==> config.mk <==
export PLATFORM = ihp-sg13g2
export DESIGN_NAME = mem_arbiter
export DESIGN_NICKNAME = d
export VERILOG_FILES = /design/src/rtl/mem_arbiter_pkg.sv /design/src/rtl/mem_arb_pick.sv /design/src/rtl/mem_arbiter.sv
export SDC_FILE = /design/constraint.sdc
export NUM_CORES = 1
export LEC_CHECK = 0
export BUFFER_PORTS_ARGS = -buffer_cell sg13g2_buf_2
export CORE_MARGIN = 20
export CORE_UTILIZATION = 30
export DETAILED_ROUTE_END_ITERATION = 10
export SLEW_MARGIN = 25
export SYNTH_ARGS = -nofsm -noshare
export SYNTH_HDL_FRONTEND = slang
export SYNTH_SLANG_ARGS = --single-unit
==> constraint.sdc <==
create_clock -name clk_i -period 1.3 [get_ports clk_i]
set_input_delay 0.26 -clock clk_i [delete_from_list [all_inputs] [get_ports clk_i]]
set_output_delay 0.26 -clock clk_i [all_outputs]
set_load 0.05 [all_outputs]
==> src/rtl/mem_arbiter_pkg.sv <==
// Shared types and constants for the IF/MEM single-port RAM arbiter.
//   arb_state_e : arbiter FSM states
//   arb_gnt_e   : which requester owns the current access
package mem_arbiter_pkg;

  typedef enum logic [1:0] {
    StIdle   = 2'd0,
    StAccess = 2'd1,
    StResp   = 2'd2
  } arb_state_e;

  typedef enum logic {
    GntIf  = 1'b0,
    GntMem = 1'b1
  } arb_gnt_e;

  // Wide enough for WAIT_STATES up to 7 and STARVE_LIMIT up to 15.
  localparam int unsigned WaitCntWidth   = 3;
  localparam int unsigned StarveCntWidth = 4;

  localparam logic [3:0] BeAll = 4'b1111;

endpackage

==> src/rtl/mem_arb_pick.sv <==
// Combinational grant selector for the RAM arbiter.
// MEM wins by default; IF wins when it has been passed over STARVE_LIMIT times in a row.
//   if_req_i     : IF request pending
//   mem_req_i    : MEM request pending
//   starve_cnt_i : consecutive MEM grants seen while IF was waiting
//   gnt_if_o     : grant IF this cycle
//   gnt_mem_o    : grant MEM this cycle (never together with gnt_if_o)
module mem_arb_pick
  import mem_arbiter_pkg::*;
#(
  parameter int unsigned STARVE_LIMIT = 4
) (
  input  logic                      if_req_i,
  input  logic                      mem_req_i,
  input  logic [StarveCntWidth-1:0] starve_cnt_i,
  output logic                      gnt_if_o,
  output logic                      gnt_mem_o
);

  logic if_starved;

  always_comb begin
    if_starved = (starve_cnt_i == StarveCntWidth'(STARVE_LIMIT));
    gnt_if_o   = if_req_i & (~mem_req_i | if_starved);
    gnt_mem_o  = mem_req_i & ~gnt_if_o;
  end

endmodule

==> src/rtl/mem_arbiter.sv <==
// Shares one single-port synchronous RAM between instruction fetch (IF) and the MEM stage.
// Each access runs IDLE -> ACCESS (WAIT_STATES+1 cycles) -> RESP (one-cycle done pulse).
//   clk_i, rst_i          : clock, synchronous active-high reset
//   if_req_i/if_addr_i    : IF read request and address, held until if_done_o
//   if_rdata_o/if_done_o  : IF read data (registered) and completion pulse
//   if_stallreq_o         : IF still waiting
//   mem_req_i/we/be/addr/wdata : MEM request fields, held until mem_done_o
//   mem_rdata_o/mem_done_o: MEM read data (registered) and completion pulse
//   mem_stallreq_o        : MEM still waiting
//   ram_*                 : single-port RAM interface; ram_rdata_i valid in last ACCESS cycle
module mem_arbiter
  import mem_arbiter_pkg::*;
#(
  parameter int unsigned ADDR_WIDTH   = 32,
  parameter int unsigned DATA_WIDTH   = 32,
  parameter int unsigned WAIT_STATES  = 1,
  parameter int unsigned STARVE_LIMIT = 4
) (
  input  logic                  clk_i,
  input  logic                  rst_i,
  input  logic                  if_req_i,
  input  logic [ADDR_WIDTH-1:0] if_addr_i,
  output logic [DATA_WIDTH-1:0] if_rdata_o,
  output logic                  if_done_o,
  output logic                  if_stallreq_o,
  input  logic                  mem_req_i,
  input  logic                  mem_we_i,
  input  logic [3:0]            mem_be_i,
  input  logic [ADDR_WIDTH-1:0] mem_addr_i,
  input  logic [DATA_WIDTH-1:0] mem_wdata_i,
  output logic [DATA_WIDTH-1:0] mem_rdata_o,
  output logic                  mem_done_o,
  output logic                  mem_stallreq_o,
  output logic                  ram_ce_o,
  output logic                  ram_we_o,
  output logic [3:0]            ram_be_o,
  output logic [ADDR_WIDTH-1:0] ram_addr_o,
  output logic [DATA_WIDTH-1:0] ram_wdata_o,
  input  logic [DATA_WIDTH-1:0] ram_rdata_i
);

  arb_state_e                state_q, state_d;
  arb_gnt_e                  gnt_q, gnt_d;
  logic [WaitCntWidth-1:0]   cnt_q, cnt_d;
  logic [StarveCntWidth-1:0] starve_q, starve_d;
  logic                      we_q, we_d;
  logic [3:0]                be_q, be_d;
  logic [ADDR_WIDTH-1:0]     addr_q, addr_d;
  logic [DATA_WIDTH-1:0]     wdata_q, wdata_d;
  logic [DATA_WIDTH-1:0]     if_rdata_q, if_rdata_d;
  logic [DATA_WIDTH-1:0]     mem_rdata_q, mem_rdata_d;

  logic gnt_if, gnt_mem;
  logic in_idle, in_access, in_resp;

  mem_arb_pick #(
    .STARVE_LIMIT(STARVE_LIMIT)
  ) u_pick (
    .if_req_i    (if_req_i),
    .mem_req_i   (mem_req_i),
    .starve_cnt_i(starve_q),
    .gnt_if_o    (gnt_if),
    .gnt_mem_o   (gnt_mem)
  );

  assign in_idle   = (state_q == StIdle);
  assign in_access = (state_q == StAccess);
  assign in_resp   = (state_q == StResp);

  always_comb begin
    state_d     = state_q;
    gnt_d       = gnt_q;
    cnt_d       = cnt_q;
    we_d        = we_q;
    be_d        = be_q;
    addr_d      = addr_q;
    wdata_d     = wdata_q;
    if_rdata_d  = if_rdata_q;
    mem_rdata_d = mem_rdata_q;

    unique case (state_q)
      StIdle: begin
        if (gnt_if || gnt_mem) begin
          state_d = StAccess;
          cnt_d   = WaitCntWidth'(WAIT_STATES);
          gnt_d   = gnt_mem ? GntMem : GntIf;
          we_d    = gnt_mem & mem_we_i;
          be_d    = (gnt_mem && mem_we_i) ? mem_be_i : BeAll;
          addr_d  = gnt_mem ? mem_addr_i : if_addr_i;
          wdata_d = gnt_mem ? mem_wdata_i : '0;
        end
      end
      StAccess: begin
        if (cnt_q != '0) begin
          cnt_d = cnt_q - 1'b1;
        end else begin
          state_d = StResp;
          if (!we_q) begin
            if (gnt_q == GntIf) if_rdata_d = ram_rdata_i;
            else                mem_rdata_d = ram_rdata_i;
          end
        end
      end
      StResp:  state_d = StIdle;
      default: state_d = StIdle;
    endcase

    // The guard only tracks an IF request that is actually waiting; any gap resets it.
    starve_d = starve_q;
    if (!if_req_i) begin
      starve_d = '0;
    end else if (in_idle && gnt_if) begin
      starve_d = '0;
    end else if (in_idle && gnt_mem && (starve_q != StarveCntWidth'(STARVE_LIMIT))) begin
      starve_d = starve_q + 1'b1;
    end
  end

  always_ff @(posedge clk_i) begin
    if (rst_i) begin
      state_q     <= StIdle;
      gnt_q       <= GntIf;
      cnt_q       <= '0;
      starve_q    <= '0;
      we_q        <= 1'b0;
      be_q        <= '0;
      addr_q      <= '0;
      wdata_q     <= '0;
      if_rdata_q  <= '0;
      mem_rdata_q <= '0;
    end else begin
      state_q     <= state_d;
      gnt_q       <= gnt_d;
      cnt_q       <= cnt_d;
      starve_q    <= starve_d;
      we_q        <= we_d;
      be_q        <= be_d;
      addr_q      <= addr_d;
      wdata_q     <= wdata_d;
      if_rdata_q  <= if_rdata_d;
      mem_rdata_q <= mem_rdata_d;
    end
  end

  // RAM bus is quiet outside ACCESS so reset and idle both present all zeros.
  always_comb begin
    ram_ce_o    = in_access;
    ram_we_o    = in_access & we_q;
    ram_be_o    = in_access ? be_q : '0;
    ram_addr_o  = in_access ? addr_q : '0;
    ram_wdata_o = in_access ? wdata_q : '0;

    if_done_o      = in_resp & (gnt_q == GntIf);
    mem_done_o     = in_resp & (gnt_q == GntMem);
    if_rdata_o     = if_rdata_q;
    mem_rdata_o    = mem_rdata_q;
    if_stallreq_o  = if_req_i & ~if_done_o;
    mem_stallreq_o = mem_req_i & ~mem_done_o;
  end

endmodule

==> results of run 1 <==
## power by group
group	internal, mW	switching, mW
combinational	0.737	0.933
sequential	6.34	0.117
clock	3.68	1.65
total	10.8	2.70
## sequential cells by signal (all words and copies together), names as in the netlist
name         count
wdata_q         32
we_q             1
gnt_q            1
state_q          2
if_rdata_o      32
cnt_q            3
be_q             4
addr_q          32
mem_rdata_o     32
starve_q         4
## what timing repair did
item	4_1_cts	5_1_grt
gates cloned	0	0
gates resized for setup	154	44
setup buffers	5	6
pin swaps	10	3
setup endpoints to repair	82	133
## metal layers
metal	vias to the layer above	part of all wire, %	GRT usage, %	wire length, µm
Metal4	0	0.64	0	220
Metal5	-	0	0	0
Metal3	59	50	13.7	17200
Metal1	3481	-	-	-
Metal2	2848	49	16.9	16700
## area by class of cell
type	count	share of cell area [%]
multi-input cells	463	21.6
inverters	101	2.90
clock inverters	15	0.426
flip-flops and latches	143	36.6
tie cells	143	5.42
repair buffers	381	25.2
clock buffers	49	7.85
## worst reg2reg max path: cells and delay by family (launching register included)
kind	cells	stage delay [ns]
AO/OA/AOI/OAI	1	0.10
buffers and inverters	4	0.43
AND/OR/NAND/NOR	3	0.42
flip-flops	1	0.17
## worst paths after layout
path	to	depth (start not counted)	startpoint	slack, ns
setup / recovery	ram_wdata_o[2]	6	state_q[0]	-0.11
hold / removal	if_rdata_o[15]	3	ram_rdata_i[15]	0.06
setup reg to reg	mem_rdata_o[21]	8	state_q[0]	0.05
hold reg to reg	wdata_q[23]	2	wdata_q[23]	0.28
## cells by family after synthesis
family / synth area share (%)
AO/OA/AOI/OAI: 14.9
other: 0.0587
buffers and inverters: 10.1
flip-flops: 56.7
AND/OR/NAND/NOR: 18.3
## cell usage after synthesis (all sizes together)
| cell type | instances |
|---|---|
| or2 | 2 |
| o21ai | 71 |
| and2 | 73 |
| a22oi | 2 |
| nand4 | 2 |
| nand3b | 1 |
| dfrbpq | 143 |
| or4 | 1 |
| nor3 | 2 |
| nand2 | 167 |
| nor4 | 1 |
| and3 | 2 |
| nor2b | 4 |
| inv | 101 |
| and4 | 1 |
| buf | 56 |
| nor2 | 14 |
| a221oi | 32 |
| nand2b | 3 |
| a21oi | 78 |
| tiehi | 1 |
| nand3 | 7 |
==> out/qor.yml, run 1 <==
placement:
  buffer_ports.inserted: 274
  dp_cells: 1221
  hpwlAfterDp_um: 26800
  finalWeightedCongestion: 0.622
  post_dp_cell_area_um2: 16100
  preCtsSetupSlack_ns: -0.0415
critical_path:
  critical_path_buf_inv_count: 4
  slowest_stage: "dfrbpq_1"
  worst_ep_required_time_ns: 1.04
  series_of_cell_instances_along_the_critical_path: "nor2b_2, buf_8, buf_8, buf_8, and2_2, buf_8"
  setup.worst_path.end_class: "primary output"
  crit_fanout: 8
  setup.worst_path.class: "flip-flop to primary output"
  cpMostUsedCell: "buf_8"
  cell_family_contributing_the_most_delay_on_the_critical_path: "buffers and inverters"
  cp_slowest_stage_delay_ns: 0.17
  arrival_time_reported_for_the_critical_path_endpoint_ns: 1.15
  start_kind: "flip-flop"
timing:
  finalHoldWorstSlack_ns: 0.0626
  pins_over_their_fanout_limit: 1
  finalWorstSetupSlack_ns: -0.113
  rsz0062_at_grt: "yes"
  clock_skew_ns: 0.0180
  max-slew-margin-rel_pct: 92.3
  finalHoldViolations: 0
  finalSetupTns_ns: -5.42
  finalCriticalPeriod_ns: 1.41
  worst_slew_pin_slew_ns: 0.193
  timing.fmax_ghz: 0.708
  slew_violations: 0
  setup_viol: 69
  final_min_period_over_clock_period_pct: 109
power:
  power_per_cell_area_nw_per_um2: 702
  design_power_total_mw: 13.5
  peakVddDrop_mv: 26.8
  p_leak_nw: 1460
clock_tree:
  cts_root_buffer: "buf_8"
  insertion_delay_ns: 0.38
  cts_sink_count: 143
  post_cts_hold_buffer_count: 0
  tritoncts.num_buffers: 49
  htreeDepth: 5
  tritoncts_clock_tree: "built"
  cts.clk_slew.worst_paths_ns: 0.03
  cts_buffer_depth: 3
status:
  run_status: "finished with violations"
  violations_in_the_final_reports: "fanout limit, setup timing"
synth:
  yosys.area.top_type_share_pct: 56.7
  netlist_top_cells_area: "dfrbpq_1 57%, nand2_1 9.8%, a21oi_1 5.7%"
  synthDominantAreaCellType: "dfrbpq_1"
  ys_ff_latch: 143
  syn_avg_cell_area_um2: 16.2
  synthesis_warning_total: 1
  yosysUniqueCellTypes: 30
  synth_area_um2: 12400
  seq_area_frac_synth_pct: 56.7
  netlist_instances: 764
die:
  die_h_um: 243
  die_w_um: 243
  nWellTaps: 0
  num_io_pins: 275
  initial_core_util_pct: 31.0
  design.die.area_um2: 59000
  area_of_the_placeable_core_um2: 39800
  row_count: 52
routing:
  firstDrtPassIters: 4
  initialDrtViolationCount: 262
  dr_total_vias: 6388
  route.detailed.wl_per_inst_um: 26.3
  residual_antenna_violating_net_count_after_detailed_routing: 0
  postRouteWirelength_um: 34100
  detail_route.vias_per_cell: 4.93
  drc_errors: 0
cells_and_area:
  mostFrequentLayoutCell: "buf_2"
  final_util_pct: 48.1
  antennaDiodeCount: 0
  nNetsFinal: 1419
  finish.instance_area_um2: 19200
  final_cells: 1295
  layout-drive-gt1-share_pct: 31.0
  multiInputGateArea_um2: 4150
  number_of_inserted_filler_cells_in_the_final_layout: 2313
  area.sequential_um2: 7010
  area_growth_syn_to_layout_pct: 55.0
  final_cell_mix: "219 x buf_2, 167 x nand2_1, 143 x tiehi, 142 x dfrbpq_1, 117 x buf_8"
global_route:
  grt_max_degree: 17
  globalRouteTotalUtil_pct: 7.59
  first_global_vias: 7004
  grt_pass1_wl_um: 50500
  grt_overflow: 0
  grt_antenna_before_repair: 0
hold_path:
  hold_class: "primary input to flip-flop"
job:
  maxCapViolCount: 0
(Power assumes the default switching activity.)
==> run 2: changes to the inputs <==
Settings changed: BUFFER_PORTS_ARGS -buffer_cell sg13g2_buf_2 to -buffer_cell sg13g2_buf_1, TNS_END_PERCENT from default to 100.
==> run 2 against run 1 <==
Effect of this change:
- the flow still finishes with violations (fanout limit, setup timing)
- register-to-register slack better by 0.06 ns
- wire length down 3.2%
- sequential cell count unchanged
- clock skew down 0.014 ns
- sequential share of layout area up 0.47 points
- via count down 1.5%
- first-iteration DRC count down 1.1%
- largest cell class unchanged
==> out/qor.yml, run 2 (same netlist as run 1, synthesis figures left out) <==
global_route:
  grt_max_degree: 17  # unchanged
  grt_overflow: 0  # unchanged
  grt_pass1_wl_um: 49100  # -2.7%
  globalRouteTotalUtil_pct: 7.34  # -0.24 points
  first_global_vias: 6916  # -1.3%
  grt_antenna_before_repair: 0  # unchanged
cells_and_area:
  mostFrequentLayoutCell: "buf_1"
  area_growth_syn_to_layout_pct: 53.1
  nNetsFinal: 1417  # -0.14%
  final_cell_mix: "264 x buf_1, 167 x nand2_1, 143 x tiehi, 141 x dfrbpq_1, 117 x buf_8"
  antennaDiodeCount: 0  # unchanged
  layout-drive-gt1-share_pct: 15.4  # -16 points
placement:
  finalWeightedCongestion: 0.621  # about the same
  buffer_ports.inserted: 274  # unchanged
  hpwlAfterDp_um: 26800  # +0.20%
timing:
  finalWorstSetupSlack_ns: -0.124  # -0.0109 ns
  slew_violations: 0  # unchanged
  setup_viol: 70  # +1.4%
  finalHoldViolations: 0  # unchanged
  finalCriticalPeriod_ns: 1.42  # +0.0109 ns
  pins_over_their_fanout_limit: 1  # unchanged
  worst_slew_pin_slew_ns: 0.263  # +0.0698 ns
  final_min_period_over_clock_period_pct: 110  # +0.84 points
  finalHoldWorstSlack_ns: 0.0623  # -0.000287 ns
  clock_skew_ns: 0.00347  # -0.0145 ns
  finalSetupTns_ns: -6.62  # -1.20 ns
  rsz0062_at_grt: "yes"
  timing.fmax_ghz: 0.702  # -0.77%
  max-slew-margin-rel_pct: 89.5  # -2.8 points
routing:
  initialDrtViolationCount: 259  # -1.1%
  metal4_wirelength_um: 301  # +37%
  detail_route.vias_per_cell: 4.87  # -1.3%
  residual_antenna_violating_net_count_after_detailed_routing: 0  # unchanged
  postRouteWirelength_um: 33000  # -3.2%
  drc_errors: 0  # unchanged
  metal2Wirelength_um: 15800  # -5.4%
  firstDrtPassIters: 4  # unchanged
  dr_total_vias: 6293  # -1.5%
  metal3_wirelength_um: 16900  # -1.6%
  route.detailed.wl_per_inst_um: 25.5  # -3.1%
hold_path:
  cell_count_of_the_worst_hold_path: 3  # unchanged
  hold_class: "primary input to flip-flop"
  holdPathEnd: "wdata_q[23]"
  hp-start: "mem_wdata_i[23]"
critical_path:
  reg2reg_end: "wdata_q[3]"
  cpMostUsedCell: "buf_8"
  crit_fanout: 7  # -1
  setup.worst_path.end_class: "primary output"
  crit-reg2reg-launch: "state_q[0]"
  start_kind: "flip-flop"
  worstRegToRegCells: 7  # -1
  setup.worst_path.class: "flip-flop to primary output"
  r2r_setup_slack_ns: 0.11  # +0.06 ns
  worst_setup_path_startpoint: "state_q[0]"
  series_of_cell_instances_along_the_critical_path: "nor2b_2, buf_8, buf_1, buf_8, and2_1, buf_8"
  cp_slowest_stage_delay_ns: 0.18  # about the same
  slowest_stage: "dfrbpq_2"
  arrival_time_reported_for_the_critical_path_endpoint_ns: 1.16  # about the same
  worst_ep_required_time_ns: 1.04  # about the same
status:
  run_status: "finished with violations"
  violations_in_the_final_reports: "fanout limit, setup timing"
clock_tree:
  htreeDepth: 5  # unchanged
  post_cts_hold_buffer_count: 0  # unchanged
  cts.clk_slew.worst_paths_ns: 0.03  # about the same
  insertion_delay_ns: 0.36  # -0.02 ns
  cts_sink_count: 143  # unchanged
  cts_buffer_depth: 3  # unchanged
  tritoncts_clock_tree: "built"
  tritoncts.num_buffers: 49  # unchanged
  cts_root_buffer: "buf_8"
die:
  initial_core_util_pct: 31.0  # unchanged
  die_w_um: 243  # unchanged
  nWellTaps: 0  # unchanged
  area_of_the_placeable_core_um2: 39800  # unchanged
  row_count: 52  # unchanged
  die_h_um: 243  # unchanged
  num_io_pins: 275  # unchanged
  design.die.area_um2: 59000  # unchanged
power:
  peakVddDrop_mv: 10.2  # -62%
  p_leak_nw: 1450  # -0.30%
  power_per_cell_area_nw_per_um2: 709  # +0.94%
job:
  maxCapViolCount: 0  # unchanged
[run 2: repair_timing]
item	in CTS	in global routing
setup buffers	7	4
pin swaps	16	2
endpoints found under the setup margin	74	114
endpoints found under the hold margin	0	0
resized for setup	45	31
gates cloned	0	0
[run 2: stage by stage]
stage	util (%)	setup slack (ns)	instance area, µm²	std cells	power (mW)
6_report	47.5	-0.124	18900	1293	13.4
4_1_cts	47.2	-0.169	18800	1289	13.5
5_1_grt	47.5	-0.224	18900	1293	13.9
3_3_place_gp	42.0	0.00992	16700	1218	7.95
3_5_place_dp	42.0	-0.0202	16700	1218	7.96
2_1_floorplan	-	0.0132	13400	906	7.34
[run 2: layout make-up]
class	count	area (µm²)
Fill cell	2358	20900
Clock buffer	49	1500
Tie cell	143	1040
Sequential cell	143	7010
Inverter	101	555
Timing Repair Buffer	379	4580
Clock inverter	15	81.6
Multi-Input combinational cell	463	4160
[run 2: worst max path at each step]
| stage | endpoint | depth (start not counted) | slack, ns |
|---|---|---|---|
| detailed placement | wdata_q[8] | 7 | -0.02 |
| CTS | ram_wdata_o[29] | 6 | -0.17 |
| global placement | wdata_q[31] | 7 | 0.01 |
| finish | ram_addr_o[29] | 6 | -0.12 |
| floorplan | if_stallreq_o | 3 | 0.01 |
| global route | ram_wdata_o[19] | 6 | -0.22 |
[run 2: metal layers]
| metal | track usage [%] | part of all wire (%) |
|---|---|---|
| Metal4 | 0 | 0.91 |
| Metal2 | 16.1 | 48 |
| Metal5 | 0 | 0 |
| Metal3 | 13.5 | 51 |
[run 2: critical path: cells and delay by family, from the launching register on]
family	cells	cell delay, ns
buffers and inverters	4	0.40
flip-flops	1	0.18
AND/OR/NAND/NOR	2	0.22
[run 2: power by group]
| group | total, mW | internal [mW] | switching, mW |
|---|---|---|---|
| logic | 1.66 | 0.723 | 0.933 |
| registers | 6.45 | 6.34 | 0.108 |
| clock network | 5.31 | 3.68 | 1.63 |
| total | 13.4 | 10.7 | 2.67 |
==> run 3: changes to the inputs <==
Settings changed: CELL_PAD_IN_SITES_DETAIL_PLACEMENT from default to 0, CELL_PAD_IN_SITES_GLOBAL_PLACEMENT from default to 1, PLACE_DENSITY_LB_ADDON from default to 0.1.
==> run 3 against run 2 <==
Effect of this change:
- the flow still finishes with violations (fanout limit, setup timing)
- cell area shrank 0.89%
- count of clock-buffer cells in the layout is the same
- non-clock buffer count is 12 lower
- core utilization shrank 0.42 points
- register-to-register slack got worse by 0.03 ns
- setup slack gained 0.031 ns
- first-iteration DRC count fell by 34%
- sequential cell count unchanged
- largest cell class unchanged
- highest routed layer is now Metal5
==> out/qor.yml, run 3 (same netlist as run 1, synthesis figures left out) <==
die:
  initial_core_util_pct: 31.0  # unchanged
  die_h_um: 243  # unchanged
  num_io_pins: 275  # unchanged
  area_of_the_placeable_core_um2: 39800  # unchanged
  nWellTaps: 0  # unchanged
  design.die.area_um2: 59000  # unchanged
  die_w_um: 243  # unchanged
  row_count: 52  # unchanged
routing:
  route.detailed.wl_per_inst_um: 25.3  # -0.99%
  dr_total_vias: 6093  # -3.2%
  detail_route.vias_per_cell: 4.76  # -2.3%
  drc_errors: 0  # unchanged
  postRouteWirelength_um: 32400  # -1.9%
  firstDrtPassIters: 5  # +1
  residual_antenna_violating_net_count_after_detailed_routing: 0  # unchanged
  initialDrtViolationCount: 170  # -34%
global_route:
  first_global_vias: 6911  # -0.072%
  grt_max_degree: 17  # unchanged
  grt_overflow: 0  # unchanged
  globalRouteTotalUtil_pct: 7.23  # -0.11 points
  grt_antenna_before_repair: 0  # unchanged
  grt_pass1_wl_um: 48400  # -1.4%
hold_path:
  hold_class: "primary input to flip-flop"
  cell_count_of_the_worst_hold_path: 3  # unchanged
  holdPathEnd: "addr_q[11]"
  hp-start: "if_addr_i[11]"
placement:
  preCtsSetupSlack_ns: 0.0388  # +0.0590 ns
  finalWeightedCongestion: 0.579  # -6.8%
  buffer_ports.inserted: 274  # unchanged
  hpwlAfterDp_um: 26600  # -0.92%
timing:
  setup_viol: 69  # -1.4%
  pins_over_their_fanout_limit: 1  # unchanged
  worst_slew_pin_slew_ns: 0.258  # -0.00497 ns
  final_min_period_over_clock_period_pct: 107  # -2.4 points
  finalHoldViolations: 0  # unchanged
  finalWorstSetupSlack_ns: -0.0936  # +0.0307 ns
  finalCriticalPeriod_ns: 1.39  # -0.0307 ns
  finalHoldWorstSlack_ns: 0.0630  # +0.000721 ns
  rsz0062_at_grt: "yes"
  timing.fmax_ghz: 0.718  # +2.2%
  slew_violations: 0  # unchanged
  clock_skew_ns: 0.00650  # +0.00303 ns
  max-slew-margin-rel_pct: 89.7  # +0.20 points
critical_path:
  worstRegToRegCells: 8  # +1
  crit_fanout: 7  # unchanged
  setup.worst_path.class: "flip-flop to primary output"
  reg2reg_end: "addr_q[6]"
  arrival_time_reported_for_the_critical_path_endpoint_ns: 1.13  # -0.03 ns
  start_kind: "flip-flop"
  setup.worst_path.end_class: "primary output"
  crit-reg2reg-launch: "state_q[0]"
  r2r_setup_slack_ns: 0.08  # -0.03 ns
  worst_ep_required_time_ns: 1.04  # about the same
cells_and_area:
  final_util_pct: 47.1  # -0.42 points
  layout-drive-gt1-share_pct: 15.8  # +0.38 points
  area_growth_syn_to_layout_pct: 51.7
  mostFrequentLayoutCell: "buf_1"
  multiInputGateArea_um2: 4150  # -0.22%
  nNetsFinal: 1405  # -0.85%
  final_cell_mix: "243 x buf_1, 167 x nand2_1, 143 x tiehi, 141 x dfrbpq_1, 122 x buf_8"
  antennaDiodeCount: 0  # unchanged
  area.sequential_um2: 7010  # unchanged
  number_of_inserted_filler_cells_in_the_final_layout: 2464  # +4.5%
clock_tree:
  tritoncts.num_buffers: 49  # unchanged
  post_cts_hold_buffer_count: 0  # unchanged
  cts.clk_slew.worst_paths_ns: 0.03  # about the same
  cts_sink_count: 143  # unchanged
  htreeDepth: 5  # unchanged
  cts_buffer_depth: 3  # unchanged
  tritoncts_clock_tree: "built"
  cts_root_buffer: "buf_8"
  insertion_delay_ns: 0.37  # about the same
power:
  power_per_cell_area_nw_per_um2: 710  # +0.21%
  design_power_total_mw: 13.3  # -0.69%
  peakVddDrop_mv: 15.4  # +51%
  p_leak_nw: 1440  # -0.87%
status:
  violations_in_the_final_reports: "fanout limit, setup timing"
  run_status: "finished with violations"
job:
  maxCapViolCount: 0  # unchanged
run 3: changes by cell type in the layout (fill, tap and decap cells not counted), moves of 3 or more:
| cell | change |
|---|---|
| buf_4 | -3 |
| buf_1 | -21 |
| buf_2 | +11 |
| buf_8 | +5 |
| and2_1 | +5 |
| buf_16 | -4 |
| and2_2 | -5 |
run 3: layout make-up:
| cell class | count | area share [%] |
|---|---|---|
| sequential | 143 | 37.4 |
| timing repair buffer | 367 | 23.6 |
| multi-input combinational | 463 | 22.1 |
| clock buffer | 49 | 8.02 |
| tie | 143 | 5.53 |
| inverter | 101 | 2.96 |
| clock inverter | 15 | 0.435 |
run 3: through the flow:
stage	cell area, µm²	setup TNS, ns	instances
5_1_grt	18800	-11.72	1281
2_1_floorplan	13400	0	906
3_5_place_dp	16700	0	1211
6_report	18800	-5.12	1281
3_3_place_gp	16700	0	1211
4_1_cts	18600	-7.65	1279
run 3: worst max path at each step:
| stage | startpoint | end | slack, ns | depth (start not counted) |
|---|---|---|---|---|
| after floorplan | state_q[1] | if_stallreq_o | 0.01 | 3 |
| after global placement | state_q[0] | mem_rdata_o[4] | 0.03 | 7 |
| after detailed placement | state_q[0] | mem_rdata_o[10] | 0.04 | 7 |
| after CTS | state_q[0] | ram_wdata_o[19] | -0.13 | 6 |
| after global routing | state_q[0] | ram_addr_o[16] | -0.18 | 6 |
| final | state_q[0] | ram_addr_o[30] | -0.09 | 6 |
run 3: what timing repair did:
action / 4_1_cts / 5_1_grt
endpoints found under the setup margin: 74 / 74
pin swaps: 19 / 2
setup buffers: 4 / 3
gates resized for setup: 44 / 29
run 3: report_power, final:
group | switching (mW) | internal, mW
clock | 1.60 | 3.68
combinational | 0.918 | 0.683
sequential | 0.102 | 6.34
total | 2.62 | 10.7
run 3: layer usage:
layer	up-vias	wire length, µm	GRT usage, %
Metal1	3453	-	-
Metal2	2605	16600	16.4
Metal3	29	15600	12.9
Metal4	6	148	0
Metal5	-	12	0
run 3: critical path: stages (launching register included):
cell and delay (ns):
dfrbpq_2 0.18, nor2b_2 0.13, buf_8 0.10, buf_16 0.08, buf_8 0.08, and2_1 0.10, buf_8 0.10
